==> src/rtl/kp_pkg.sv <==
// Shared types and constants for the 4x4 keypad scanner.
package kp_pkg;

  typedef enum logic [1:0] {SCAN, DB_PRESS, PRESSED, DB_RELEASE} kp_state_t;

  // Active-low column drive patterns, left column first.
  localparam logic [3:0] COL0 = 4'b0111;
  localparam logic [3:0] COL1 = 4'b1011;
  localparam logic [3:0] COL2 = 4'b1101;
  localparam logic [3:0] COL3 = 4'b1110;

  localparam logic [3:0] ROWS_IDLE = 4'hF;

  function automatic logic onehot_low(input logic [3:0] v);
    return (v == 4'b0111) || (v == 4'b1011) || (v == 4'b1101) || (v == 4'b1110);
  endfunction

  // Rotating the low bit right walks COL0 -> COL1 -> COL2 -> COL3 -> COL0.
  function automatic logic [3:0] next_col(input logic [3:0] c);
    return {c[0], c[3:1]};
  endfunction

endpackage

==> src/rtl/kpdecode.sv <==
// Combinational keypad decode: active-low row/column one-hots to key value.
module kpdecode (
  input  logic [3:0] rows,
  input  logic [3:0] cols,
  output logic [3:0] code
);

  logic [1:0] ri;
  logic [1:0] ci;

  always_comb begin
    ri = 2'd0;
    ci = 2'd0;
    case (rows)
      4'b0111: ri = 2'd0;
      4'b1011: ri = 2'd1;
      4'b1101: ri = 2'd2;
      4'b1110: ri = 2'd3;
      default: ri = 2'd0;
    endcase
    case (cols)
      4'b0111: ci = 2'd0;
      4'b1011: ci = 2'd1;
      4'b1101: ci = 2'd2;
      4'b1110: ci = 2'd3;
      default: ci = 2'd0;
    endcase
  end

  // Layout: 1 2 3 A / 4 5 6 B / 7 8 9 C / * 0 # D
  always_comb begin
    code = 4'd0;
    case ({ri, ci})
      4'h0: code = 4'd1;
      4'h1: code = 4'd2;
      4'h2: code = 4'd3;
      4'h3: code = 4'd10;
      4'h4: code = 4'd4;
      4'h5: code = 4'd5;
      4'h6: code = 4'd6;
      4'h7: code = 4'd11;
      4'h8: code = 4'd7;
      4'h9: code = 4'd8;
      4'hA: code = 4'd9;
      4'hB: code = 4'd12;
      4'hC: code = 4'd14;
      4'hD: code = 4'd0;
      4'hE: code = 4'd15;
      default: code = 4'd13;
    endcase
  end

endmodule

==> src/rtl/sync2.sv <==
// Two-flop synchroniser for asynchronous pin inputs.
module sync2 #(
  parameter int W = 4,
  parameter logic [W-1:0] RST_VAL = '1
) (
  input  logic         clk,
  input  logic         reset,
  input  logic [W-1:0] d,
  output logic [W-1:0] q
);

  logic [W-1:0] meta_reg;

  always_ff @(posedge clk) begin
    if (reset) begin
      meta_reg <= RST_VAL;
      q        <= RST_VAL;
    end else begin
      meta_reg <= d;
      q        <= meta_reg;
    end
  end

endmodule

==> src/rtl/kpscan_ctrl.sv <==
// 4x4 keypad scanner: column scan, press/release debounce, one code per press
// delivered on a valid/ready handshake.
module kpscan_ctrl
  import kp_pkg::*;
#(
  parameter int SETTLE_CYC   = 16,
  parameter int DEBOUNCE_CYC = 20000
) (
  input  logic       clk,
  input  logic       reset,
  input  logic [3:0] kpr,
  output logic [3:0] kpc,
  output logic [3:0] key_code,
  output logic       key_valid,
  input  logic       key_ready,
  output logic       key_held,
  output logic       key_overrun
);

  localparam int MAX_CYC = (SETTLE_CYC > DEBOUNCE_CYC) ? SETTLE_CYC : DEBOUNCE_CYC;
  localparam int CW = $clog2(MAX_CYC);
  localparam logic [CW-1:0] SETTLE_LAST = CW'(SETTLE_CYC - 1);
  localparam logic [CW-1:0] DB_LAST     = CW'(DEBOUNCE_CYC - 1);

  kp_state_t     state;
  logic [CW-1:0] cnt;
  logic [3:0]    rs;
  logic [3:0]    rows_lat;
  logic [3:0]    col_lat;
  logic [3:0]    dec_code;

  sync2 #(.W(4), .RST_VAL(ROWS_IDLE)) u_sync (
    .clk   (clk),
    .reset (reset),
    .d     (kpr),
    .q     (rs)
  );

  kpdecode u_dec (
    .rows (rows_lat),
    .cols (col_lat),
    .code (dec_code)
  );

  always_ff @(posedge clk) begin
    if (reset) begin
      state       <= SCAN;
      cnt         <= '0;
      kpc         <= COL0;
      rows_lat    <= ROWS_IDLE;
      col_lat     <= COL0;
      key_code    <= 4'd0;
      key_valid   <= 1'b0;
      key_held    <= 1'b0;
      key_overrun <= 1'b0;
    end else begin
      key_overrun <= 1'b0;
      if (key_valid && key_ready) key_valid <= 1'b0;

      case (state)
        SCAN: begin
          if (cnt == SETTLE_LAST) begin
            cnt <= '0;
            if (onehot_low(rs)) begin
              rows_lat <= rs;
              col_lat  <= kpc;
              state    <= DB_PRESS;
            end else begin
              // Idle rows and multi-row (ghost) patterns both just move on.
              kpc <= next_col(kpc);
            end
          end else begin
            cnt <= cnt + 1'b1;
          end
        end

        DB_PRESS: begin
          if (rs != rows_lat) begin
            state <= SCAN;
            cnt   <= '0;
            kpc   <= next_col(kpc);
          end else if (cnt == DB_LAST) begin
            state       <= PRESSED;
            cnt         <= '0;
            key_code    <= dec_code;
            key_valid   <= 1'b1;
            key_held    <= 1'b1;
            // An accept in this same cycle retires the old code cleanly.
            key_overrun <= key_valid && !key_ready;
          end else begin
            cnt <= cnt + 1'b1;
          end
        end

        PRESSED: begin
          if (rs == ROWS_IDLE) begin
            state <= DB_RELEASE;
            cnt   <= '0;
          end
        end

        DB_RELEASE: begin
          if (rs != ROWS_IDLE) begin
            state <= PRESSED;
            cnt   <= '0;
          end else if (cnt == DB_LAST) begin
            state    <= SCAN;
            cnt      <= '0;
            kpc      <= COL0;
            key_held <= 1'b0;
          end else begin
            cnt <= cnt + 1'b1;
          end
        end

        default: begin
          state <= SCAN;
          cnt   <= '0;
        end
      endcase
    end
  end

endmodule
==> config.mk <==
export PLATFORM = ihp-sg13g2
export DESIGN_NAME = kpscan_ctrl
export DESIGN_NICKNAME = d
export VERILOG_FILES = /design/src/rtl/kp_pkg.sv /design/src/rtl/kpdecode.sv /design/src/rtl/sync2.sv /design/src/rtl/kpscan_ctrl.sv
export SDC_FILE = /design/constraint.sdc
export NUM_CORES = 1
export LEC_CHECK = 0
export BUFFER_PORTS_ARGS = -buffer_cell sg13g2_buf_4
export CAP_MARGIN = 20
export CORE_AREA = 20 20 115 118
export DETAILED_ROUTE_END_ITERATION = 7
export DIE_AREA = 0 0 135 138
export PLACE_DENSITY = 0.75
export SETUP_SLACK_MARGIN = 0.15
export SLEW_MARGIN = 0
export SYNTH_ARGS = -nofsm -noshare
export SYNTH_HDL_FRONTEND = slang
export SYNTH_SLANG_ARGS = --single-unit
==> constraint.sdc <==
create_clock -name clk -period 1.3 [get_ports clk]
set_clock_uncertainty 0.1 [all_clocks]
set_input_delay 0.13 -clock clk [delete_from_list [all_inputs] [get_ports clk]]
set_output_delay 0.13 -clock clk [all_outputs]
set_load 0.1 [all_outputs]
# Word-level counts from Yosys, hierarchy flattened
# Memories as Yosys holds them, arrays and structs flattened. A register that Yosys moved wholly into a read port is not among the register bits.
# Cells that the tools add are included.
[totals] n_memories=1 inputBits=7 rom_bits=64 reg_bits=40
[mem_list] memory="(name not given)" words=16 width=4 read_ports=1 rd_clocked_by_memory_dff=1 write_ports=0 line_no="kpdecode.sv:33" source="case ({ri, ci})"
[op_classes] eq_ne=29 addsub=1 bitwise=3 mux=31 n_reduce_logical=15
[ops] cell="2-to-1 mux 15 bit" n=5
[ops] cell="case mux 15 bit (4 select lines)" n=1
[ops] cell="== test 4 bit (second input constant)" n=10
[ops] cell="2-to-1 mux 4 bit" n=5
[ops] cell="inequality test 2 bit (second input constant)" n=9
[ops] cell="adder 15 x 1 -> 15 bit (second input constant)" n=1
[ops] cell="== test 15 bit (second input constant)" n=1
[ops] cell="== test 15 x 4 -> 1 bit (second input constant)" n=1
[ops] cell="2-to-1 mux 2 bit" n=7
[ops] cell="case mux 2 bit (3 select lines)" n=2
[ops] cell="case mux 4 bit (3 select lines)" n=1
[ops] cell="AND reduction 5 bit" n=2
[ops] cell="2-to-1 mux 1 bit" n=8
[ops] cell="case mux 2 bit (4 select lines)" n=1
[ops] cell="inequality test 3 bit (second input constant)" n=2
[ops] cell="AND reduction 3 bit" n=2
[ops] cell="AND reduction 6 bit" n=1
[ops] cell="== test 2 bit (second input constant)" n=2
[ops] cell="== test 4 x 3 -> 1 bit (second input constant)" n=1
[ops] cell="inequality test 4 bit" n=1
[ops] cell="inequality test 4 bit (second input constant)" n=1
[ops] cell="OR reduction 4 bit" n=1
[ops] cell="logical OR 1 bit" n=3
[ops] cell="inverter 1 bit" n=3
[ops] cell="other kinds (7)" n=8

# Depth between registers and ports, before layout
# Gate-level depths: netlist of run 1.
[logic_depth] word_depth=7 ltp_mapped=7 depth_no_buf=5

# By module
# Synthesis of run 1 repeated with hierarchy kept, for this count alone.
[hier_totals] hier_cells=277 hier_area_um2=4510.5
[by_module_without_submodules] mod="kpscan_ctrl" instances=1 cells_each=215 seq_area_each_um2=1763.6 area_each_um2=3590.6
[by_module_without_submodules] mod="sync2" instances=1 cells_each=17 seq_area_each_um2=391.9 area_each_um2=471.7
[by_module_without_submodules] mod="kpdecode" instances=1 cells_each=45 seq_area_each_um2=0.0 area_each_um2=448.2

# Worst setup path after synthesis of run 1
# Ideal clock, no wire load.
[synth_timing] path_kind="flip-flop to flip-flop" from="register cnt[6]" to="register kpc[0]" path_stages_with_launch=7 t_arrival_ps=1228 t_required_ps=1078 setup_slack_ps=-150 setup_ps=122 cell_sequence="dfrbpq_1 nor4_2 nand3_1 or3_1 buf_4 o21ai_1 mux2_1"
[synth_between] elab_chain_cells=3 word_cells_on_any_way=5 classes_between="eq/ne (4); reduce/logical (1)"
[synth_rtl] item="start: declaration" line_no="kpscan_ctrl.sv:26" source="logic [CW-1:0] cnt;"
[synth_rtl] item="start signal: assignment" line_no="kpscan_ctrl.sv:73" source="cnt <= cnt + 1'b1;"
[synth_rtl] item="start signal: assignment" line_no="kpscan_ctrl.sv:91" source="cnt <= cnt + 1'b1;"
[synth_rtl] item="start signal: assignment" line_no="kpscan_ctrl.sv:112" source="cnt <= cnt + 1'b1;"
[synth_rtl] item="== test 15 bit or == test 15 x 4 -> 1 bit (tied branches)" line_no="kpscan_ctrl.sv:106, kpscan_ctrl.sv:62"
[synth_rtl] item="inequality test 2 bit (no source line)"
[synth_rtl] item="AND reduction 6 bit (no source line) (*)"
[synth_rtl] item="end signal: assignment" line_no="kpscan_ctrl.sv:70" source="kpc <= next_col(kpc);"
[synth_rtl] item="end signal: assignment" line_no="kpscan_ctrl.sv:81" source="kpc <= next_col(kpc);"
[synth_rtl] item="end: declaration" line_no="kpscan_ctrl.sv:12" source="output logic [3:0] kpc,"
# Every way passes the cells marked *; elsewhere a longest branch is shown, timed or not.
# A chain may end at the register's enable or synchronous reset.

# Worst setup path after layout of run 1
[layout_timing] from="register cnt[6]" to="register cnt[5]"
[layout_between] elab_chain_cells=4 word_cells_on_any_way=7 classes_between="eq/ne (2); mux (5)"
[layout_rtl] item="== test 15 bit" line_no="kpscan_ctrl.sv:82, kpscan_ctrl.sv:106"
[layout_rtl] item="2-to-1 mux 15 bit" line_no="kpscan_ctrl.sv:82, kpscan_ctrl.sv:106"
[layout_rtl] item="2-to-1 mux 15 bit, on equally long branches" line_no="kpscan_ctrl.sv:103, kpscan_ctrl.sv:78"
[layout_rtl] item="case mux 15 bit (4 select lines) (*)" line_no="kpscan_ctrl.sv:60" source="case (state)"
# Marked as above.

==> results of run 1 <==
## per-layer routing
metal   vias up  part of all wire, %  track usage, %
Metal1     1297                    -               -
Metal2     1073                   59            17.7
Metal3       84                   37            8.50
Metal4        2                  4.5               0
Metal5        -                0.011               0
## Yosys cell counts
library cell / n / area, µm²
buf_8: 1 / 23.6
and2_1: 8 / 72.6
a22oi_1: 1 / 10.8
nor4_2: 2 / 43.5
or2_1: 12 / 109
nand2_1: 17 / 123
and3_1: 2 / 25.4
nor3_1: 15 / 136
a221oi_1: 3 / 43.5
o21ai_1: 22 / 200
nor2_1: 18 / 131
nor3_2: 1 / 16.3
nor4_1: 6 / 65.3
nor2b_1: 7 / 63.5
nor2_2: 1 / 10.9
nand2b_1: 7 / 63.5
dfrbpq_1: 44 / 2160
nand3b_1: 3 / 38.1
inv_1: 10 / 54.4
xor2_1: 5 / 72.6
xnor2_1: 17 / 247
nand4_1: 7 / 76.2
or4_1: 2 / 29.0
buf_4: 2 / 29.0
buf_2: 3 / 27.2
a21oi_1: 18 / 163
or3_1: 2 / 25.4
inv_4: 1 / 10.9
buf_1: 12 / 87.1
nand2b_2: 1 / 14.5
mux2_1: 5 / 90.7
nand3_1: 26 / 236
and4_1: 6 / 87.1
tiehi: 1 / 7.26
a21o_1: 6 / 76.2
and3_2: 2 / 25.4
## layout make-up
type	count	area [µm²]	share of cell area, %
Timing Repair Buffer	98	985	15.9
Tie cell	44	319	5.14
Clock buffer	12	152	2.45
Sequential cell	44	2180	35.0
Clock inverter	4	21.8	0.350
Multi-Input combinational cell	222	2490	40.1
Inverter	11	65.3	1.05
## worst paths after layout
kind / to / slack [ns] / cells past startpoint
max: cnt[5] / -0.03 / 6
min: u_sync.meta_reg[2] / 0.02 / 2
max reg2reg: cnt[5] / -0.03 / 6
min reg2reg: u_sync.q[3] / 0.19 / 1
## per-stage QoR
stage | setup TNS (ns) | cell area [µm²] | std cells | hold WS, ns | total power [µW]
2_1_floorplan | -0.428 | 5090 | 339 | 0.135 | 1890
3_3_place_gp | 0 | 5560 | 391 | 0.169 | 1920
3_5_place_dp | -0.271 | 5560 | 391 | 0.171 | 1920
4_1_cts | -0.00751 | 6040 | 424 | 0.00518 | 2550
5_1_grt | -1.39 | 6210 | 435 | 0.00187 | 2630
6_report | -0.208 | 6210 | 435 | 0.0231 | 2550
## what timing repair did
action,in CTS,in global routing
setup endpoints to repair,36,36
endpoints found under the hold margin,4,0
hold buffers,4,0
pin swaps,16,17
setup buffers,13,11
cloned,0,0
resized for setup,29,18
## where the power goes
| part | switching (µW) | internal [µW] |
|---|---|---|
| combinational | 83.5 | 59.6 |
| clock | 325 | 290 |
| sequential | 6.03 | 1780 |
## logic make-up after synthesis
logic type	after synthesis	synth area share, %
compound gates	50	10.5
buf+inv	29	4.95
simple gates	145	29.7
mux	5	1.93
xor+xnor	22	6.81
flops	44	46.0
other cells	1	0.155
## critical path, cell delays in order, from the launching register on
cell	delay, ns
dfrbpq_1	0.19
nor4_2	0.20
and4_2	0.29
nand2_2	0.07
a221oi_1	0.15
buf_2	0.17
nor3_2	0.05
==> flow_summary_export.csv, run 1 <==
group,metric,value,unit
status,status,"finished, violations left",
status,violations,"setup timing",
pwr,static-leakage-power,0.210,µW
synth,synth.distinct_cells,36,
cells_and_area,top_register,"cnt",
placed_design,dp_slack,-0.0592,ns
timing,slew_headroom,91.1,%
worst_setup_path,cp_max_fo,6,
cts,clock_path_buffers,2,
route,route.metal4.wl,402,µm
global_route,grt_util_all_layers,6.30,%
floorplan,die_area,18600,µm²
pwr,irDropWorstVdd,3.54,mV
floorplan,initial_utilization,52.5,%
floorplan,ios,18,
cells_and_area,diodes,0,
worst_setup_path,path_class,"reg -> reg",
hold_path,min_path_type,"in -> reg",
global_route,grt_max_degree,9,
worst_setup_path,crit_path_start_kind,"register",
worst_setup_path,crit-reg2reg-launch,"cnt[6]",
route,drc_errors,0,
cells_and_area,drive_above_1_share,22.5,%
timing,rsz0062_at_grt,"true",
job,cap_viol_max_count,0,
route,routed_wl,8860,µm
cts,cts.sinks,44,
synth,ys_warn_count,1,
cells_and_area,final_common_cell,"buf_1",
route,wl_per_cell,20.4,µm
route,drtIter0Drc,136,
cells_and_area,postLayoutCoreUtil,69.5,%
worst_setup_path,cp-startpoint,"cnt[6]",
placed_design,gp_congestion,0.476,
timing,setup-violations-final,11,
route,final_antenna_net_count,0,
synth,netlist_area,4690,µm²
synth,ys_seq_elements,44,
cts,clk_latency,0.23,ns
placed_design,io_buffer_count,17,
route,viasPerCell,5.65,
synth,seq_area_frac_synth,46.0,%
floorplan,n_tap_cell,0,
floorplan,die_h,138,µm
hold_path,hold_start,"reset",
floorplan,rows,25,
global_route,overflow,0,
cts,cts_root_buf,"buf_4",
timing,hold_violations,0,
floorplan,core_area,8940,µm²
cells_and_area,nets,437,
global_route,grt_pass1_vias,2274,
route,dr_wl_metal3,3260,µm
synth,synthCells,296,
worst_setup_path,cp_data_required_time,1.30,ns
global_route,antenna_found_initial,0,
route,wl_metal2,5190,µm
timing,fin_crit_sh,102,%
pwr,p_per_area,410,nW/µm²
placed_design,hpwl,6200,µm
timing,clock.fmax,754,MHz
cts,cts_buffers,9,
synth,synth.avg_cell_area,15.8,µm²
route,vias,2456,
cells_and_area,final_cell_mix,"buf_1, tiehi, dfrbpq_1",
cells_and_area,syn2layout_area_growth,32.5,%
timing,maxSlewViolCount,0,
route,drt-pass1-iter-count,5,
timing,drv_fanout,0,
floorplan,die_w,135,µm
timing,period_minus_slack,1.33,ns
timing,worstMarginPinSlew,0.223,ns
worst_setup_path,cp-end-kind,"register",
cells_and_area,fill_cells,413,
cts,cts_htree_levels,3,
global_route,grt_pass1_wl,13500,µm
cts,clk_pin_slew_worst_paths,0.05,ns
timing,layout_setup_ws,-0.0257,ns
cts,tritoncts,"done",
cells_and_area,largest_reg_flops,15,
worst_setup_path,arrival,1.33,ns
Power figures use the tool's default switching activity.
==> run 2: changes to the inputs <==
--- a/config.mk
+++ b/config.mk
@@ -10,7 +10,7 @@
 export CORE_AREA = 20 20 115 118
 export DETAILED_ROUTE_END_ITERATION = 7
 export DIE_AREA = 0 0 135 138
-export PLACE_DENSITY = 0.75
+export PLACE_DENSITY = 0.76
 export SETUP_SLACK_MARGIN = 0.15
 export SLEW_MARGIN = 0
 export SYNTH_ARGS = -nofsm -noshare
==> run 2 against run 1 <==
Net effect:
- the run still ends with setup timing unresolved
- count of clock-buffer cells in the layout unchanged
- flip-flop and latch count unchanged
- clock power down 2%
- register-to-register slack better by 0.02 ns
- global-route usage up 0.29 points
- critical path depth unchanged
- worst hold slack better by 0.0085 ns
- routed wire length up 0.49%
==> flow_summary_export.csv, run 2 (synthesis results as in run 1) <==
group,metric,value,unit
status,status,"finished, violations left",
status,violations,"setup timing",
timing,period_minus_slack,1.30,ns
worst_setup_path,arrival,1.32,ns
cells_and_area,final_cell_mix,"buf_1, tiehi, dfrbpq_1",
floorplan,rows,25,
placed_design,dp_slack,-0.0245,ns
cts,clk_latency,0.23,ns
route,wl_per_cell,20.4,µm
cells_and_area,fin_area,6260,µm²
hold_path,min_path_cells,3,
global_route,grt_use_metal2,18.0,%
cts,tritoncts,"done",
worst_setup_path,cp_data_required_time,1.32,ns
pwr,static-leakage-power,0.205,µW
cells_and_area,final_common_cell,"buf_1",
cells_and_area,diodes,0,
floorplan,ios,18,
route,final_antenna_net_count,0,
placed_design,hpwl,6170,µm
cts,cts_buffers,9,
cells_and_area,syn2layout_area_growth,33.4,%
route,viasPerCell,5.56,
cells_and_area,postLayoutCoreUtil,70.0,%
placed_design,gp_congestion,0.473,
pwr,p_per_area,407,nW/µm²
worst_setup_path,cp_max_fo,6,
worst_setup_path,path_class,"reg -> reg",
cts,clock_path_buffers,2,
timing,drv_fanout,0,
global_route,grt_pass1_vias,2377,
cts,clk_pin_slew_worst_paths,0.05,ns
job,cap_viol_max_count,0,
cells_and_area,drive_above_1_share,23.2,%
route,drc_errors,0,
floorplan,die_h,138,µm
timing,clock.fmax,768,MHz
placed_design,io_buffer_count,17,
global_route,antenna_found_initial,0,
worst_setup_path,cp-startpoint,"cnt[8]",
timing,layout_setup_ws,-0.00147,ns
global_route,grt_util_metal4,0,%
cells_and_area,nets,438,
cells_and_area,multiInputGateArea,2480,µm²
worst_setup_path,cp-end-kind,"register",
hold_path,min_path_type,"in -> reg",
global_route,grt_max_degree,9,
timing,rsz0062_at_grt,"true",
worst_setup_path,cpPeakStageDelay,0.28,ns
cells_and_area,final-seq-area,2180,µm²
worst_setup_path,cp_slowest_cell,"and4_2",
cells_and_area,fill_cells,426,
cts,cts_htree_levels,3,
floorplan,die_w,135,µm
timing,worstMarginPinSlew,0.241,ns
worst_setup_path,r2r_cells,6,
placed_design,place_area,5540,µm²
route,dr_wl_metal3,3390,µm
floorplan,core_area,8940,µm²
route,drt-pass1-iter-count,4,
timing,maxSlewViolCount,0,
timing,fin_crit_sh,100,%
cells_and_area,top_register,"cnt",
floorplan,initial_utilization,52.5,%
global_route,top_usage_layer,"Metal2",
floorplan,die_area,18600,µm²
cts,cts.sinks,44,
route,routed_wl,8900,µm
pwr,irDropWorstVdd,3.59,mV
global_route,grt_util_all_layers,6.59,%
timing,slew_headroom,90.4,%
timing,setup-violations-final,1,
global_route,use_metal3,9.31,%
route,wl_metal2,5250,µm
timing,hold_violations,0,
route,vias,2422,
hold_path,hold_start,"key_ready",
cts,cts_root_buf,"buf_4",
floorplan,n_tap_cell,0,
route,route.metal4.wl,257,µm
cells_and_area,largest_reg_flops,15,
global_route,grt_pass1_wl,14100,µm
route,drtIter0Drc,163,
worst_setup_path,crit_chain,"nor4_2 > and4_2 > nand3_1 > buf_2 > o21ai_1 > a21oi_1",
worst_setup_path,crit_path_start_kind,"register",
global_route,overflow,0,
worst_setup_path,crit-reg2reg-launch,"cnt[8]",
[run 2: worst paths after layout]
check                                   end  slack (ns)
worst max register to register  key_code[2]      -0.001
worst min-delay path            key_overrun        0.03
worst max-delay path            key_code[2]      -0.001
worst min register to register  u_sync.q[3]        0.19
[run 2: through the flow]
step | hold slack [ns] | total power (µW) | cells | TNS (ns)
after floorplan | 0.135 | 1890 | 339 | -0.428
after global placement | 0.168 | 1920 | 388 | 0
after detailed placement | 0.170 | 1920 | 388 | -0.0550
after CTS | 0.00274 | 2550 | 429 | 0
after global routing | 0.0158 | 2630 | 436 | -1.32
final | 0.0316 | 2550 | 436 | -0.00147
[run 2: cell type report]
type | count | share of cell area [%]
inverter | 11 | 1.04
multi-input combinational | 222 | 39.7
clock buffer | 12 | 2.44
timing repair buffer | 99 | 16.6
sequential | 44 | 34.8
tie | 44 | 5.10
clock inverter | 4 | 0.348
[run 2: layer usage]
layer	vias to the layer above	part of all wire, %
Metal5	-	0
Metal4	0	2.9
Metal3	44	38
Metal2	1075	59
Metal1	1303	-
[run 2: power breakdown]
part,switching [µW],total (µW),internal (µW)
Combinational,85.4,154,68.5
Sequential,6.64,1790,1780
Clock,316,606,289
[run 2: critical path, delay by kind of cell (launching register included)]
kind	cells	cell delay [ns]
and+or+nand+nor	3	0.60
DFF	1	0.20
AOI/OAI and AO/OA	2	0.16
buffers and inverters	1	0.12
[run 2: timing repair]
item	in CTS	in global routing
setup buffers	20	7
setup endpoints to repair	36	36
gates resized for setup	36	16
hold buffers	5	0
endpoints found under the hold margin	7	0
pin swaps	20	19
==> run 3: changes to the inputs <==
==> constraint.sdc (replaced) <==
create_clock -name clk -period 1.3 [get_ports clk]
set_clock_uncertainty 0.1 [all_clocks]
set_input_delay 0.13 -clock clk [delete_from_list [all_inputs] [get_ports clk]]
set_output_delay 0.13 -clock clk [all_outputs]
set_load 0.005 [all_outputs]
==> run 3 against run 2 <==
Net effect:
- worst hold slack got worse by 0.013 ns
- the flow still finishes with violations (setup timing)
- die area unchanged
- sequential share of layout area decreased by 0.92 points
- clock power about the same
- first-iteration DRC count decreased by 12%
- routed wire length increased by 9.0%
- largest cell class unchanged
- highest routed layer unchanged
==> flow_summary_export.csv, run 3 (synthesis results as in run 1) <==
group,metric,value,unit
status,status,"finished, violations left",
status,violations,"setup timing",
placed_design,dp.cells,400,
job,cap_viol_max_count,0,
pwr,static-leakage-power,0.197,µW
timing,hold_violations,0,
timing,setup-violations-final,18,
cts,clock_path_buffers,2,
timing,clock.fmax,729,MHz
timing,hold_ws,0.0182,ns
floorplan,rows,25,
route,routed_wl,9700,µm
floorplan,initial_utilization,52.5,%
route,viasPerCell,5.67,
worst_setup_path,path_class,"reg -> reg",
floorplan,die_w,135,µm
route,drc_errors,0,
worst_setup_path,cp_max_fo,6,
cells_and_area,largest_reg_flops,15,
route,drt-pass1-iter-count,4,
cts,cts.sinks,44,
global_route,grt_util_all_layers,6.66,%
floorplan,n_tap_cell,0,
timing,drv_fanout,0,
global_route,grt_pass1_vias,2372,
route,dr_wl_metal3,3560,µm
route,vias,2584,
floorplan,die_area,18600,µm²
route,wl_per_cell,21.3,µm
placed_design,io_buffer_count,17,
timing,period_minus_slack,1.37,ns
cts,cts_htree_levels,3,
pwr,p_per_area,398,nW/µm²
route,drtIter0Drc,144,
worst_setup_path,cp_data_required_time,1.31,ns
global_route,antenna_found_initial,0,
cts,cts_root_buf,"buf_4",
floorplan,die_h,138,µm
cells_and_area,final_common_cell,"buf_1",
floorplan,core_area,8940,µm²
pwr,irDropWorstVdd,5.00,mV
hold_path,min_path_type,"in -> reg",
cells_and_area,top_register,"cnt",
global_route,overflow,0,
worst_setup_path,cp-end-kind,"register",
placed_design,place_area,5630,µm²
route,wl_metal2,5560,µm
cells_and_area,postLayoutCoreUtil,72.1,%
cells_and_area,syn2layout_area_growth,37.3,%
worst_setup_path,arrival,1.38,ns
cells_and_area,final_cell_mix,"buf_1, tiehi, dfrbpq_1",
cts,cts_buffers,9,
timing,fin_crit_sh,106,%
cts,clk_pin_slew_worst_paths,0.05,ns
timing,worstMarginPinSlew,0.338,ns
global_route,grt_max_degree,9,
timing,maxSlewViolCount,0,
cells_and_area,nets,458,
cells_and_area,fin_area,6440,µm²
global_route,grt_pass1_wl,14300,µm
timing,rsz0062_at_grt,"true",
timing,slew_headroom,86.5,%
worst_setup_path,crit_path_start_kind,"register",
timing,layout_setup_ws,-0.0725,ns
route,route.metal4.wl,585,µm
cells_and_area,final_cells,456,
cts,tritoncts,"done",
cells_and_area,diodes,0,
floorplan,ios,18,
cts,clk_latency,0.23,ns
placed_design,gp_congestion,0.480,
placed_design,hpwl,6180,µm
route,final_antenna_net_count,0,
cells_and_area,drive_above_1_share,22.1,%
[run 3: changes by cell type in the layout (fill, tap and decap cells not counted), moves of 2 or more]
cell	change
nor3_2	+7
a21oi_1	+4
dfrbpq_1	-2
nor2_2	-4
dfrbpq_2	+2
nor3_1	-7
buf_1	+20
buf_8	+2
buf_4	+2
nor2_1	+4
a21oi_2	-4
buf_2	-3
[run 3: layer usage]
metal / vias up / share of wire [%] / global-route usage [%]
Metal1: 1339 / - / -
Metal2: 1149 / 57 / 18.6
Metal3: 96 / 37 / 9.06
Metal4: 0 / 6.0 / 0
Metal5: - / 0 / 0
[run 3: final timing paths]
kind	from	endpoint	slack, ns	depth (start not counted)
worst max-delay path	cnt[7]	cnt[5]	-0.07	6
worst min-delay path	key_ready	key_overrun	0.02	3
worst max register to register	cnt[7]	cnt[5]	-0.07	6
worst min register to register	key_held	key_held	0.19	2
[run 3: worst max-delay path, stage by stage, from the launching register on]
cell and delay [ns]:
dfrbpq_2 0.20, nor4_2 0.20, and4_2 0.28, a21oi_1 0.10
a221oi_1 0.15, buf_2 0.16, nor3_2 0.05
[run 3: cell type report]
cell class                      instances  area (µm²)
Inverter                               11        65.3
Clock buffer                           12         152
Tie cell                               44         319
Timing Repair Buffer                  119        1220
Multi-Input combinational cell        222        2480
Clock inverter                          4        21.8
Sequential cell                        44        2180
Fill cell                             412        2500
[run 3: power breakdown]
part           internal [µW]  switching [µW]
combinational           74.8            88.8
sequential              1780            6.10
clock                    290             319
total                   2150             414
[run 3: per-stage QoR]
step	total power, µW	setup slack (ns)	TNS (ns)
floorplan	1890	-0.108	-0.430
global placement	1920	0.0122	0
detailed placement	1920	-0.0285	-0.140
CTS	2540	0.0321	0
global route	2640	-0.154	-2.62
finish	2560	-0.0725	-0.844
[run 3: repair_timing]
| item | in CTS | in global routing |
|---|---|---|
| endpoints found under the hold margin | 4 | 0 |
| resized for setup | 29 | 20 |
| hold buffers | 4 | 0 |
| endpoints found under the setup margin | 36 | 36 |
| setup buffers | 18 | 18 |
| pin swaps | 21 | 29 |
